===== src/rtl/vram_arbiter.sv =====
// vram_arbiter: shares one SDRAM controller between video, CPU and command-engine requesters
// and schedules periodic auto-refresh. Define VRAM_ARB_VIDEO32_EN for a 32-bit video read path.
module vram_arbiter #(
    parameter int FREQ           = 54_000_000,
    parameter int REFRESH_CYCLES = FREQ / 1_000_000 * 15
) (
    input  logic        clk,
    input  logic        resetn,
    input  logic        vid_req,
    input  logic [22:0] vid_addr,
    output logic        vid_ack,
`ifdef VRAM_ARB_VIDEO32_EN
    output logic [31:0] vid_rdata,
`else
    output logic [15:0] vid_rdata,
`endif
    input  logic        cpu_req,
    input  logic        cpu_we,
    input  logic [22:0] cpu_addr,
    input  logic [7:0]  cpu_wdata,
    output logic        cpu_ack,
    output logic [7:0]  cpu_rdata,
    input  logic        cmd_req,
    input  logic        cmd_we,
    input  logic [22:0] cmd_addr,
    input  logic [7:0]  cmd_wdata,
    output logic        cmd_ack,
    output logic [7:0]  cmd_rdata,
    input  logic        mem_enabled,
    output logic        mem_read,
    output logic        mem_write,
    output logic        mem_refresh,
    output logic [22:0] mem_addr,
    output logic [7:0]  mem_din8,
    input  logic [15:0] mem_dout16,
`ifdef VRAM_ARB_VIDEO32_EN
    input  logic [31:0] mem_dout32,
`endif
    output logic        refresh_overrun
);

`ifdef VRAM_ARB_VIDEO32_EN
    localparam int VW = 32;
`else
    localparam int VW = 16;
`endif
    localparam int TW = (REFRESH_CYCLES > 1) ? $clog2(REFRESH_CYCLES) : 1;
    localparam logic [TW-1:0] TMAX = TW'(REFRESH_CYCLES - 1);

    typedef enum logic [1:0] {IDLE, ISSUE, WAIT, DONE} state_t;
    typedef enum logic [1:0] {SRC_VID, SRC_CPU, SRC_CMD, SRC_REF} src_t;

    state_t          state, next_state;
    src_t            src, grant_src;
    logic            grant;
    logic            op_we;
    logic            last_was_cmd;
    logic [1:0]      wait_cnt;
    logic [TW-1:0]   refresh_timer;
    logic            refresh_pending;
    logic            timer_wrap;
    logic [7:0]      rd_byte;
    logic [VW-1:0]   vid_word;

`ifdef VRAM_ARB_VIDEO32_EN
    assign vid_word = mem_dout32;
`else
    assign vid_word = mem_dout16;
`endif
    assign rd_byte    = mem_addr[0] ? mem_dout16[15:8] : mem_dout16[7:0];
    assign timer_wrap = mem_enabled && (refresh_timer == TMAX);

    always_ff @(posedge clk or negedge resetn) begin
        if (!resetn) begin
            state <= IDLE;
        end else begin
            state <= next_state;
        end
    end

    // Refresh beats video, video beats the CPU/command pair, which share by round-robin.
    always_comb begin
        next_state = state;
        grant      = 1'b0;
        grant_src  = SRC_VID;
        case (state)
            IDLE: begin
                if (mem_enabled) begin
                    if (refresh_pending) begin
                        grant     = 1'b1;
                        grant_src = SRC_REF;
                    end else if (vid_req) begin
                        grant     = 1'b1;
                        grant_src = SRC_VID;
                    end else if (cpu_req && cmd_req) begin
                        grant     = 1'b1;
                        grant_src = last_was_cmd ? SRC_CPU : SRC_CMD;
                    end else if (cpu_req) begin
                        grant     = 1'b1;
                        grant_src = SRC_CPU;
                    end else if (cmd_req) begin
                        grant     = 1'b1;
                        grant_src = SRC_CMD;
                    end
                end
                if (grant) begin
                    next_state = ISSUE;
                end
            end
            ISSUE:   next_state = WAIT;
            WAIT:    if (wait_cnt == 2'd0) next_state = DONE;
            DONE:    next_state = IDLE;
            default: next_state = IDLE;
        endcase
    end

    always_ff @(posedge clk or negedge resetn) begin
        if (!resetn) begin
            mem_read     <= 1'b0;
            mem_write    <= 1'b0;
            mem_refresh  <= 1'b0;
            mem_addr     <= '0;
            mem_din8     <= '0;
            src          <= SRC_VID;
            op_we        <= 1'b0;
            last_was_cmd <= 1'b1;
            wait_cnt     <= 2'd0;
            vid_ack      <= 1'b0;
            cpu_ack      <= 1'b0;
            cmd_ack      <= 1'b0;
            vid_rdata    <= '0;
            cpu_rdata    <= '0;
            cmd_rdata    <= '0;
        end else begin
            mem_read    <= 1'b0;
            mem_write   <= 1'b0;
            mem_refresh <= 1'b0;
            vid_ack     <= 1'b0;
            cpu_ack     <= 1'b0;
            cmd_ack     <= 1'b0;
            if (grant) begin
                src <= grant_src;
                case (grant_src)
                    SRC_VID: begin
                        mem_read <= 1'b1;
                        mem_addr <= vid_addr;
                        op_we    <= 1'b0;
                    end
                    SRC_CPU: begin
                        mem_read     <= !cpu_we;
                        mem_write    <= cpu_we;
                        mem_addr     <= cpu_addr;
                        mem_din8     <= cpu_wdata;
                        op_we        <= cpu_we;
                        last_was_cmd <= 1'b0;
                    end
                    SRC_CMD: begin
                        mem_read     <= !cmd_we;
                        mem_write    <= cmd_we;
                        mem_addr     <= cmd_addr;
                        mem_din8     <= cmd_wdata;
                        op_we        <= cmd_we;
                        last_was_cmd <= 1'b1;
                    end
                    default: begin
                        mem_refresh <= 1'b1;
                        op_we       <= 1'b0;
                    end
                endcase
            end
            // Four WAIT cycles cover controller acceptance plus its busy window.
            if (state == ISSUE) begin
                wait_cnt <= 2'd3;
            end else if (state == WAIT && wait_cnt != 2'd0) begin
                wait_cnt <= wait_cnt - 2'd1;
            end
            if (state == DONE) begin
                case (src)
                    SRC_VID: begin
                        vid_ack   <= 1'b1;
                        vid_rdata <= vid_word;
                    end
                    SRC_CPU: begin
                        cpu_ack <= 1'b1;
                        if (!op_we) cpu_rdata <= rd_byte;
                    end
                    SRC_CMD: begin
                        cmd_ack <= 1'b1;
                        if (!op_we) cmd_rdata <= rd_byte;
                    end
                    default: ;
                endcase
            end
        end
    end

    // A wrap sets pending even if a refresh is issued on the same edge.
    always_ff @(posedge clk or negedge resetn) begin
        if (!resetn) begin
            refresh_timer   <= '0;
            refresh_pending <= 1'b0;
            refresh_overrun <= 1'b0;
        end else begin
            if (!mem_enabled || timer_wrap) begin
                refresh_timer <= '0;
            end else begin
                refresh_timer <= refresh_timer + 1'b1;
            end
            if (timer_wrap) begin
                refresh_pending <= 1'b1;
                if (refresh_pending) refresh_overrun <= 1'b1;
            end else if (grant && grant_src == SRC_REF) begin
                refresh_pending <= 1'b0;
            end
        end
    end

endmodule


===== config.mk =====
export PLATFORM = ihp-sg13g2
export DESIGN_NAME = vram_arbiter
export DESIGN_NICKNAME = d
export VERILOG_FILES = /design/src/rtl/vram_arbiter.sv
export SDC_FILE = /design/constraint.sdc
export NUM_CORES = 1
export LEC_CHECK = 0
export BUFFER_PORTS_ARGS = -buffer_cell sg13g2_buf_2
export CAP_MARGIN = 10
export CORE_MARGIN = 30
export CORE_UTILIZATION = 45
export DETAILED_ROUTE_END_ITERATION = 6
export MAX_ROUTING_LAYER = Metal4
export PLACE_DENSITY = 0.8
export SLEW_MARGIN = 20
export SYNTH_ARGS = -nofsm -noshare
export SYNTH_HDL_FRONTEND = slang
export SYNTH_SLANG_ARGS = --single-unit

===== constraint.sdc =====
create_clock -name clk -period 0.92 [get_ports clk]
set_input_delay 0.184 -clock clk [delete_from_list [all_inputs] [get_ports clk]]
set_output_delay 0.184 -clock clk [all_outputs]
set_load 0.05 [all_outputs]

==> results of run 1 <==
[power by group]
part | switching, mW | internal [mW]
Clock | 1.03 | 1.43
Combinational | 3.87 | 2.70
Sequential | 0.569 | 7.33
Total | 5.46 | 11.5
[layer usage]
layer / vias up / routed length, um
Metal3: 149 / 8500
Metal4: 0 / 947
Metal2: 1899 / 12100
Metal5: - / 0
Metal1: 1911 / -
[worst paths after layout]
| kind | endpoint | from | depth (start not counted) |
|---|---|---|---|
| hold reg to reg | state[0] | wait_cnt[1] | 1 |
| min in group asynchronous | mem_addr[20] | resetn | 1 |
| hold / removal | vid_rdata[3] | mem_dout16[3] | 2 |
| setup reg to reg | mem_din8[2] | state[1] | 6 |
| setup / recovery | mem_din8[2] | state[1] | 6 |
| max in group asynchronous | vid_rdata[0] | resetn | 3 |
[state kept, by name (all words and copies together) (netlist names), 2 cells and up]
name           flops
refresh_timer     10
state              2
src                2
mem_addr          23
vid_rdata         16
cpu_rdata          8
mem_din8           8
cmd_rdata          8
wait_cnt           2
[area by class of cell]
class	count	area, um2	share of cell area
multi-input combinational	227	2720	0.251
timing repair buffer	280	3230	0.298
inverter	7	38.1	0.00351
sequential	89	4370	0.403
clock inverter	7	38.1	0.00351
clock buffer	25	450	0.0415
[kinds of logic (layout without fill, tap and decap cells)]
group,after synthesis,in the layout,share of synthesized area
mux,41,41,0.102
compound gates,102,102,0.143
simple gates,74,74,0.0941
xor+xnor,10,10,0.0199
buf+inv,33,319,0.0449
flops,89,89,0.596
[layout by cell type, fill, tap and decap left out, types with 9 or more instances in the layout]
cell | synthesis | final
o21ai_1 | 33 | 33
a21o_1 | 10 | 10
nor2_1 | 11 | 10
nand3_1 | 22 | 22
buf_2 | 5 | 162
a21oi_2 | 0 | 9
dfrbpq_1 | 89 | 81
a22oi_1 | 47 | 47
buf_1 | 12 | 55
buf_8 | 3 | 52
mux2_1 | 41 | 41
buf_4 | 6 | 34
inv_1 | 7 | 14
[through the flow]
step,utilization,std cells,setup slack [ns]
after global routing,0.684,635,-0.163
after detailed placement,0.614,584,-0.102
after floorplan,-,349,-0.0514
final,0.684,635,-0.118
after global placement,0.614,584,-0.0589
after CTS,0.662,624,-0.0705
[timing repair]
item	CTS	global route
hold buffers	0	0
pin swaps	13	34
resized for setup	29	48
endpoints found under the setup margin	66	105
setup buffers	9	12
==> results.json, run 1 <==
{
  "status": "finished, violations left",
  "violations": "max-fanout violations, negative setup slack",
  "dpl.hpwl_mm": 17.1,
  "path_buf_inv": 2,
  "synth_seq_cells": 89,
  "synth_area_per_cell_um2": 21.0,
  "grt_busiest_layer": "Metal2",
  "cts_max_path_buffers": 2,
  "drv_fanout": 1,
  "synth.yosys.warnings": 1,
  "drv_slew": 0,
  "synth_flop_cell": "dfrbpq_1",
  "io_buffers": 178,
  "core-area_um2": 15900,
  "clkTransAtPathRegs_ns": 0.04,
  "num_rows": 33,
  "clock_skew_ns": 0.00934,
  "yosysSeqAreaShare": 0.596,
  "max_stage_delay_ns": 0.18,
  "vias_per_cell": 6.23,
  "synth_top_area_frac": 0.596,
  "gr-total-overflow": 0,
  "yosysMostFrequentCell": "dfrbpq_1",
  "dr.pass1.iters": 4,
  "nFillCells": 691,
  "synth_common_cells": "89 x dfrbpq_1, 47 x a22oi_1, 41 x mux2_1",
  "clk_latency_ns": 0.33,
  "fp.dieH_um": 187,
  "ir_drop_mv": 29.1,
  "syn_area_um2": 7310,
  "first_global_vias": 3980,
  "grt_setup_unrepaired": "true",
  "drtIter0Drc": 205,
  "r2r_slack_ns": -0.12,
  "postRouteWirelength_mm": 21.6,
  "holdWs_ns": 0.0487,
  "netlist_instances": 349,
  "critPathMaxFanout": 8,
  "syn_nets": 458,
  "die-area_um2": 35100,
  "setup_violations": 59,
  "antennaDiodeCount": 0,
  "grt_max_degree": 17,
  "layout_min_cycle_time_ns": 1.04,
  "crit_type": "reg -> reg",
  "end_kind": "register",
  "finalPower_mw": 16.9,
  "slew_headroom": 0.926,
  "crit_required_ns": 1.13,
  "use_metal3": 0.111,
  "max_cap_violations": 0,
  "grt.total_usage": 0.109,
  "fmax_mhz": 963,
  "area_delta_synth_final_pct": 48.4,
  "setup_tns_ns": -3.02,
  "die_x_um": 187,
  "layout-drive-gt1-share": 0.443,
  "numCtsBuffers": 17,
  "ys_top_cells_by_area": "dfrbpq_1 60%, mux2_1 10%, a22oi_1 7.0%, o21ai_1 4.1%, nand3_1 2.7%",
  "power.density_nw_per_um2": 1560,
  "p_leak_nw": 419,
  "hold_path_class": "in -> reg",
  "taps": 0,
  "h-tree-depth": 4,
  "tritoncts": "built",
  "final_nets": 731,
  "place_area_um2": 9750,
  "grt_pass1_wl_mm": 31.1,
  "cts_root_buf": "buf_4",
  "finish.instance_area_um2": 10900,
  "antenna_left": 0,
  "final_hold_viol_count": 0,
  "slowest_stage": "dfrbpq_2",
  "grt_util_metal4": 0.00211,
  "cp.arrival_ns": 1.25,
  "worst_slack_ns": -0.118,
  "fin_crit_sh": 1.13,
  "avgRoutedWirePerCell_um": 34.0,
  "place.gp.congestion": 0.746,
  "vias": 3959,
  "cp_top_family": "simple AND/OR/NAND/NOR gates",
  "initial_utilization": 0.461,
  "crit_path_start_kind": "register",
  "drc": 0,
  "synth_largest_area_cell": "dfrbpq_1",
  "tightest_slew_ns": 0.185,
  "cts_num_sinks": 89,
  "num_io_pins": 179,
  "antenna_found_initial": 0,
  "path_cells": "nand2b_2 > buf_1 > nor3_2 > nand3_1 > buf_4 > a21o_1",
  "synth_cell_types": 29,
  "grt_use_metal2": 0.213
}
Power figures use the tool's default switching activity.
==> run 2: changes to the inputs <==
--- a/config.mk
+++ b/config.mk
@@ -12,7 +12,7 @@
 export DETAILED_ROUTE_END_ITERATION = 6
 export MAX_ROUTING_LAYER = Metal4
 export PLACE_DENSITY = 0.8
-export SLEW_MARGIN = 20
+export SKIP_CTS_REPAIR_TIMING = 1
 export SYNTH_ARGS = -nofsm -noshare
 export SYNTH_HDL_FRONTEND = slang
 export SYNTH_SLANG_ARGS = --single-unit
==> run 2 against run 1 <==
Compared with the run above: the run still ends with max-fanout violations, negative setup slack unresolved; global-route usage down 0.24 points; register-to-register slack worse by 0.05 ns; worst setup slack worse by 0.050 ns; critical path depth up 1; combinational power about the same; sequential share of layout area down 0.081 points; first-iteration DRC count up 11%; critical path type unchanged; critical endpoint is now mem_addr[9]; highest routed layer unchanged.
==> results.json, run 2 (synthesis results as in run 1) <==
{
  "num_rows": 33,
  "h-tree-depth": 4,
  "worst_slack_ns": -0.169,
  "initial_utilization": 0.461,
  "clk_latency_ns": 0.33,
  "final_hold_viol_count": 0,
  "cts_root_buf": "buf_4",
  "cts_max_path_buffers": 2,
  "p_leak_nw": 419,
  "die-area_um2": 35100,
  "violations": "max-fanout violations, negative setup slack",
  "largest_reg_flops": 23,
  "critPathMaxFanout": 8,
  "hold_path_depth": 2,
  "dp.cells": 584,
  "cts_num_sinks": 89,
  "first_global_vias": 3935,
  "avgRoutedWirePerCell_um": 34.1,
  "power.density_nw_per_um2": 1560,
  "crit_type": "reg -> reg",
  "tightest_slew_ns": 0.196,
  "hold_path_class": "in -> reg",
  "fp.dieH_um": 187,
  "top_register": "mem_addr",
  "drc": 0,
  "max_stage_delay_ns": 0.20,
  "layout-drive-gt1-share": 0.438,
  "grt_pass1_wl_mm": 30.4,
  "clkTransAtPathRegs_ns": 0.04,
  "crit_path_start_kind": "register",
  "timing.rr.end": "mem_addr[9]",
  "dpl.hpwl_mm": 17.1,
  "hold_path_end": "vid_rdata[4]",
  "taps": 0,
  "regArea_um2": 4370,
  "fmax_mhz": 919,
  "area_delta_synth_final_pct": 48.6,
  "layout_commonest_cell": "buf_2",
  "pre_cts_slack_ns": -0.102,
  "final_nets": 731,
  "num_io_pins": 179,
  "reg.largest.list": "mem_addr x23, vid_rdata x16, refresh_timer x10",
  "final_cell_mix": "161 x buf_2, 83 x dfrbpq_1, 56 x buf_1",
  "nFillCells": 698,
  "place_area_um2": 9750,
  "antennaDiodeCount": 0,
  "drv_slew": 0,
  "vias_per_cell": 6.21,
  "grt_max_degree": 17,
  "ff2ff_path_depth": 7,
  "vias": 3944,
  "drv_fanout": 1,
  "min-delay-start": "mem_dout16[4]",
  "tritoncts": "built",
  "r2r_start": "state[1]",
  "dr.pass1.iters": 4,
  "end_kind": "register",
  "io_buffers": 178,
  "multi_input_area_um2": 2720,
  "place.gp.congestion": 0.746,
  "fin_crit_sh": 1.18,
  "antenna_left": 0,
  "postRouteWirelength_mm": 21.7,
  "fin_cells": 635,
  "die_x_um": 187,
  "grt.total_usage": 0.107,
  "finish.instance_area_um2": 10900,
  "ir_drop_mv": 34.6,
  "numCtsBuffers": 17,
  "setup_violations": 66,
  "crit_required_ns": 1.10,
  "slowest_stage": "dfrbpq_2",
  "grt_setup_unrepaired": "true",
  "clock_skew_ns": 0.00601,
  "status": "finished, violations left",
  "layout_min_cycle_time_ns": 1.09,
  "max_cap_violations": 0,
  "gr-total-overflow": 0,
  "path_cells": "nand2b_2 > buf_1 > nor4_2 > buf_8 > buf_16 > a22oi_1 > o21ai_1",
  "slew_headroom": 0.922,
  "drtIter0Drc": 227,
  "holdWs_ns": 0.0505,
  "r2r_slack_ns": -0.17,
  "antenna_found_initial": 0,
  "core-area_um2": 15900,
  "cp.arrival_ns": 1.27
}
## run 2: where the power goes
part | switching, mW | internal (mW)
clock | 1.03 | 1.43
combinational | 3.87 | 2.71
sequential | 0.575 | 7.32
## run 2: how the worst max path moves through the flow
stage / slack [ns] / endpoint / cells after the start / start
after CTS: -0.11 / mem_addr[15] / 5 / refresh_pending
after global routing: -0.24 / mem_addr[9] / 7 / state[1]
after global placement: -0.06 / mem_addr[4] / 7 / mem_enabled
final: -0.17 / mem_addr[9] / 7 / state[1]
after floorplan: -0.05 / vid_rdata[10] / 4 / state[1]
after detailed placement: -0.10 / last_was_cmd / 6 / vid_req
## run 2: area by class of cell
class	instances	area share
Timing Repair Buffer	280	0.299
Clock buffer	25	0.0414
Clock inverter	7	0.00351
Inverter	7	0.00351
Multi-Input combinational cell	227	0.250
Sequential cell	89	0.402
## run 2: layer usage
metal | share of wire | vias up | wire length (um) | global-route usage
Metal2 | 0.56 | 1864 | 12100 | 0.204
Metal3 | 0.39 | 165 | 8510 | 0.112
Metal1 | - | 1915 | - | -
Metal5 | 0 | - | 0 | -
Metal4 | 0.048 | 0 | 1040 | 0.00211
## run 2: worst max-delay path: cells and delay by family, from the launching register on
kind	cells	cell delay, ns
AND/OR/NAND/NOR	2	0.27
buffers and inverters	3	0.31
flip-flops	1	0.20
AO/OA/AOI/OAI	2	0.15
## run 2: through the flow
step | utilization | power, mW | setup TNS [ns]
final | 0.685 | 16.9 | -4.90
after global routing | 0.685 | 17.6 | -8.42
after CTS | 0.645 | 16.3 | -3.79
after detailed placement | 0.614 | 13.8 | -3.89
after global placement | 0.614 | 13.6 | -2.15
after floorplan | - | 11.6 | -1.38
==> run 3: changes to the inputs <==
--- a/config.mk
+++ b/config.mk
@@ -12,6 +12,7 @@
 export DETAILED_ROUTE_END_ITERATION = 6
 export MAX_ROUTING_LAYER = Metal4
 export PLACE_DENSITY = 0.8
+export RECOVER_POWER = 100
 export SKIP_CTS_REPAIR_TIMING = 1
 export SYNTH_ARGS = -nofsm -noshare
 export SYNTH_HDL_FRONTEND = slang
==> run 3 against run 2 <==
Compared with the run above: the flow still finishes with violations (max-fanout violations, negative setup slack); count of clock-buffer cells in the layout unchanged; cell area down 1.8%; sequential cell count unchanged; die area unchanged; wire length about the same; sequential share of layout area up 0.74 points; non-clock buffer count unchanged; critical path type unchanged; largest cell class unchanged; highest routed layer unchanged.
==> results.json, run 3 (synthesis results as in run 1) <==
{
  "status": "finished, violations left",
  "violations": "max-fanout violations, negative setup slack",
  "nFillCells": 717,
  "place_area_um2": 9750,
  "drv_slew": 0,
  "cts_root_buf": "buf_4",
  "critPathMaxFanout": 8,
  "layout_commonest_cell": "buf_2",
  "cts_max_path_buffers": 2,
  "pre_cts_slack_ns": -0.102,
  "area_delta_synth_final_pct": 45.9,
  "drc": 0,
  "dpl.hpwl_mm": 17.1,
  "final_hold_viol_count": 0,
  "r2r_slack_ns": -0.14,
  "numCtsBuffers": 17,
  "dr_wl_metal3_mm": 8.50,
  "p_leak_nw": 424,
  "drv_fanout": 1,
  "fmax_mhz": 943,
  "ir_drop_mv": 34.0,
  "finish.instance_area_um2": 10700,
  "switching_share": 0.324,
  "p_int_mw": 11.4,
  "power.density_nw_per_um2": 1580,
  "comb_power_share": 0.387,
  "layout_min_cycle_time_ns": 1.06,
  "io_buffers": 178,
  "crit_path_start_kind": "register",
  "layout-drive-gt1-share": 0.413,
  "core-area_um2": 15900,
  "place.gp.congestion": 0.746,
  "setup_violations": 66,
  "crit_required_ns": 1.12,
  "antenna_found_initial": 0,
  "vias_per_cell": 6.19,
  "largest_reg_flops": 23,
  "cp.arrival_ns": 1.26,
  "vias": 3933,
  "metal4_length_mm": 1.03,
  "final_nets": 731,
  "cp-startpoint": "state[1]",
  "fin_crit_sh": 1.15,
  "antennaDiodeCount": 0,
  "ff2ff_path_depth": 7,
  "pwr-share-seq": 0.468,
  "metal2Wirelength_mm": 12.1,
  "tritoncts": "built",
  "slew_headroom": 0.899,
  "holdWs_ns": 0.0502,
  "postRouteWirelength_mm": 21.6,
  "timing.rr.end": "mem_addr[9]",
  "num_rows": 33,
  "reg.largest.list": "mem_addr x23, vid_rdata x16, refresh_timer x10",
  "antenna_left": 0,
  "avgRoutedWirePerCell_um": 34.1,
  "finalPower_mw": 16.9,
  "crit_path_end": "mem_addr[9]",
  "fp.dieH_um": 187,
  "top_register": "mem_addr",
  "gr-total-overflow": 0,
  "switchingPower_mw": 5.46,
  "first_global_vias": 3935,
  "grt_pass1_wl_mm": 30.4,
  "end_kind": "register",
  "num_io_pins": 179,
  "die_x_um": 187,
  "hold_path_class": "in -> reg",
  "clkTransAtPathRegs_ns": 0.04,
  "final_cell_mix": "159 x buf_2, 84 x dfrbpq_1, 71 x buf_1",
  "drtIter0Drc": 231,
  "grt.total_usage": 0.107,
  "grt_setup_unrepaired": "true",
  "setup_tns_ns": -4.76,
  "clkPwrFrac": 0.146,
  "clock_skew_ns": 0.00580,
  "r2r_start": "state[1]",
  "max_cap_violations": 0,
  "taps": 0,
  "crit_type": "reg -> reg",
  "dr.pass1.iters": 4,
  "initial_utilization": 0.461,
  "cts_num_sinks": 89,
  "tightest_slew_ns": 0.252,
  "die-area_um2": 35100,
  "h-tree-depth": 4,
  "clk_latency_ns": 0.33,
  "grt_max_degree": 17,
  "worst_slack_ns": -0.140
}
run 3: changes by cell type in the layout (fill, tap and decap cells not counted):
cell and change:
buf_1 +15, buf_8 -11, buf_2 -2, buf_4 -2
dfrbpq_1 +1, dfrbpq_2 -1
run 3: worst max-delay path, cell delays in order (launching register included):
cell and delay (ns):
dfrbpq_2 0.20, nand2b_2 0.14, buf_1 0.09, nor4_2 0.13, buf_8 0.14, buf_16 0.08
a22oi_1 0.08, o21ai_1 0.06
run 3: cell type report:
| type | count | area (um2) | share of cell area |
|---|---|---|---|
| Clock buffer | 25 | 450 | 0.0422 |
| Clock inverter | 7 | 38.1 | 0.00357 |
| Inverter | 7 | 38.1 | 0.00357 |
| Multi-Input combinational cell | 227 | 2720 | 0.255 |
| Sequential cell | 89 | 4370 | 0.410 |
| Timing Repair Buffer | 280 | 3050 | 0.286 |
run 3: per-layer routing:
metal | share of wire | global-route usage
Metal2 | 0.56 | 0.204
Metal3 | 0.39 | 0.112
Metal4 | 0.048 | 0.00211
Metal5 | 0 | -
run 3: stage by stage:
step | utilization | instances
finish | 0.672 | 635
global route | 0.672 | 635
CTS | 0.645 | 616
detailed placement | 0.614 | 584
global placement | 0.614 | 584
floorplan | - | 349
run 3: worst min-delay path by stage:
stage	startpoint	endpoint	slack [ns]	depth (start not counted)
after global routing	mem_dout16[3]	vid_rdata[3]	0.02	2
after detailed placement	wait_cnt[1]	state[0]	0.29	1
after CTS	mem_dout16[4]	vid_rdata[4]	0.03	2
after floorplan	src[0]	cmd_ack	0.27	1
final	mem_dout16[4]	vid_rdata[4]	0.05	2
after global placement	wait_cnt[1]	state[0]	0.28	1
run 3: power groups by stage:
stage	Sequential, mW	Combinational (mW)	Clock, mW
after detailed placement	7.90	5.92	0
after global routing	8.00	6.87	2.65
after global placement	7.84	5.80	0
after CTS	7.85	5.95	2.50
final	7.89	6.53	2.46
after floorplan	9.93	1.65	0
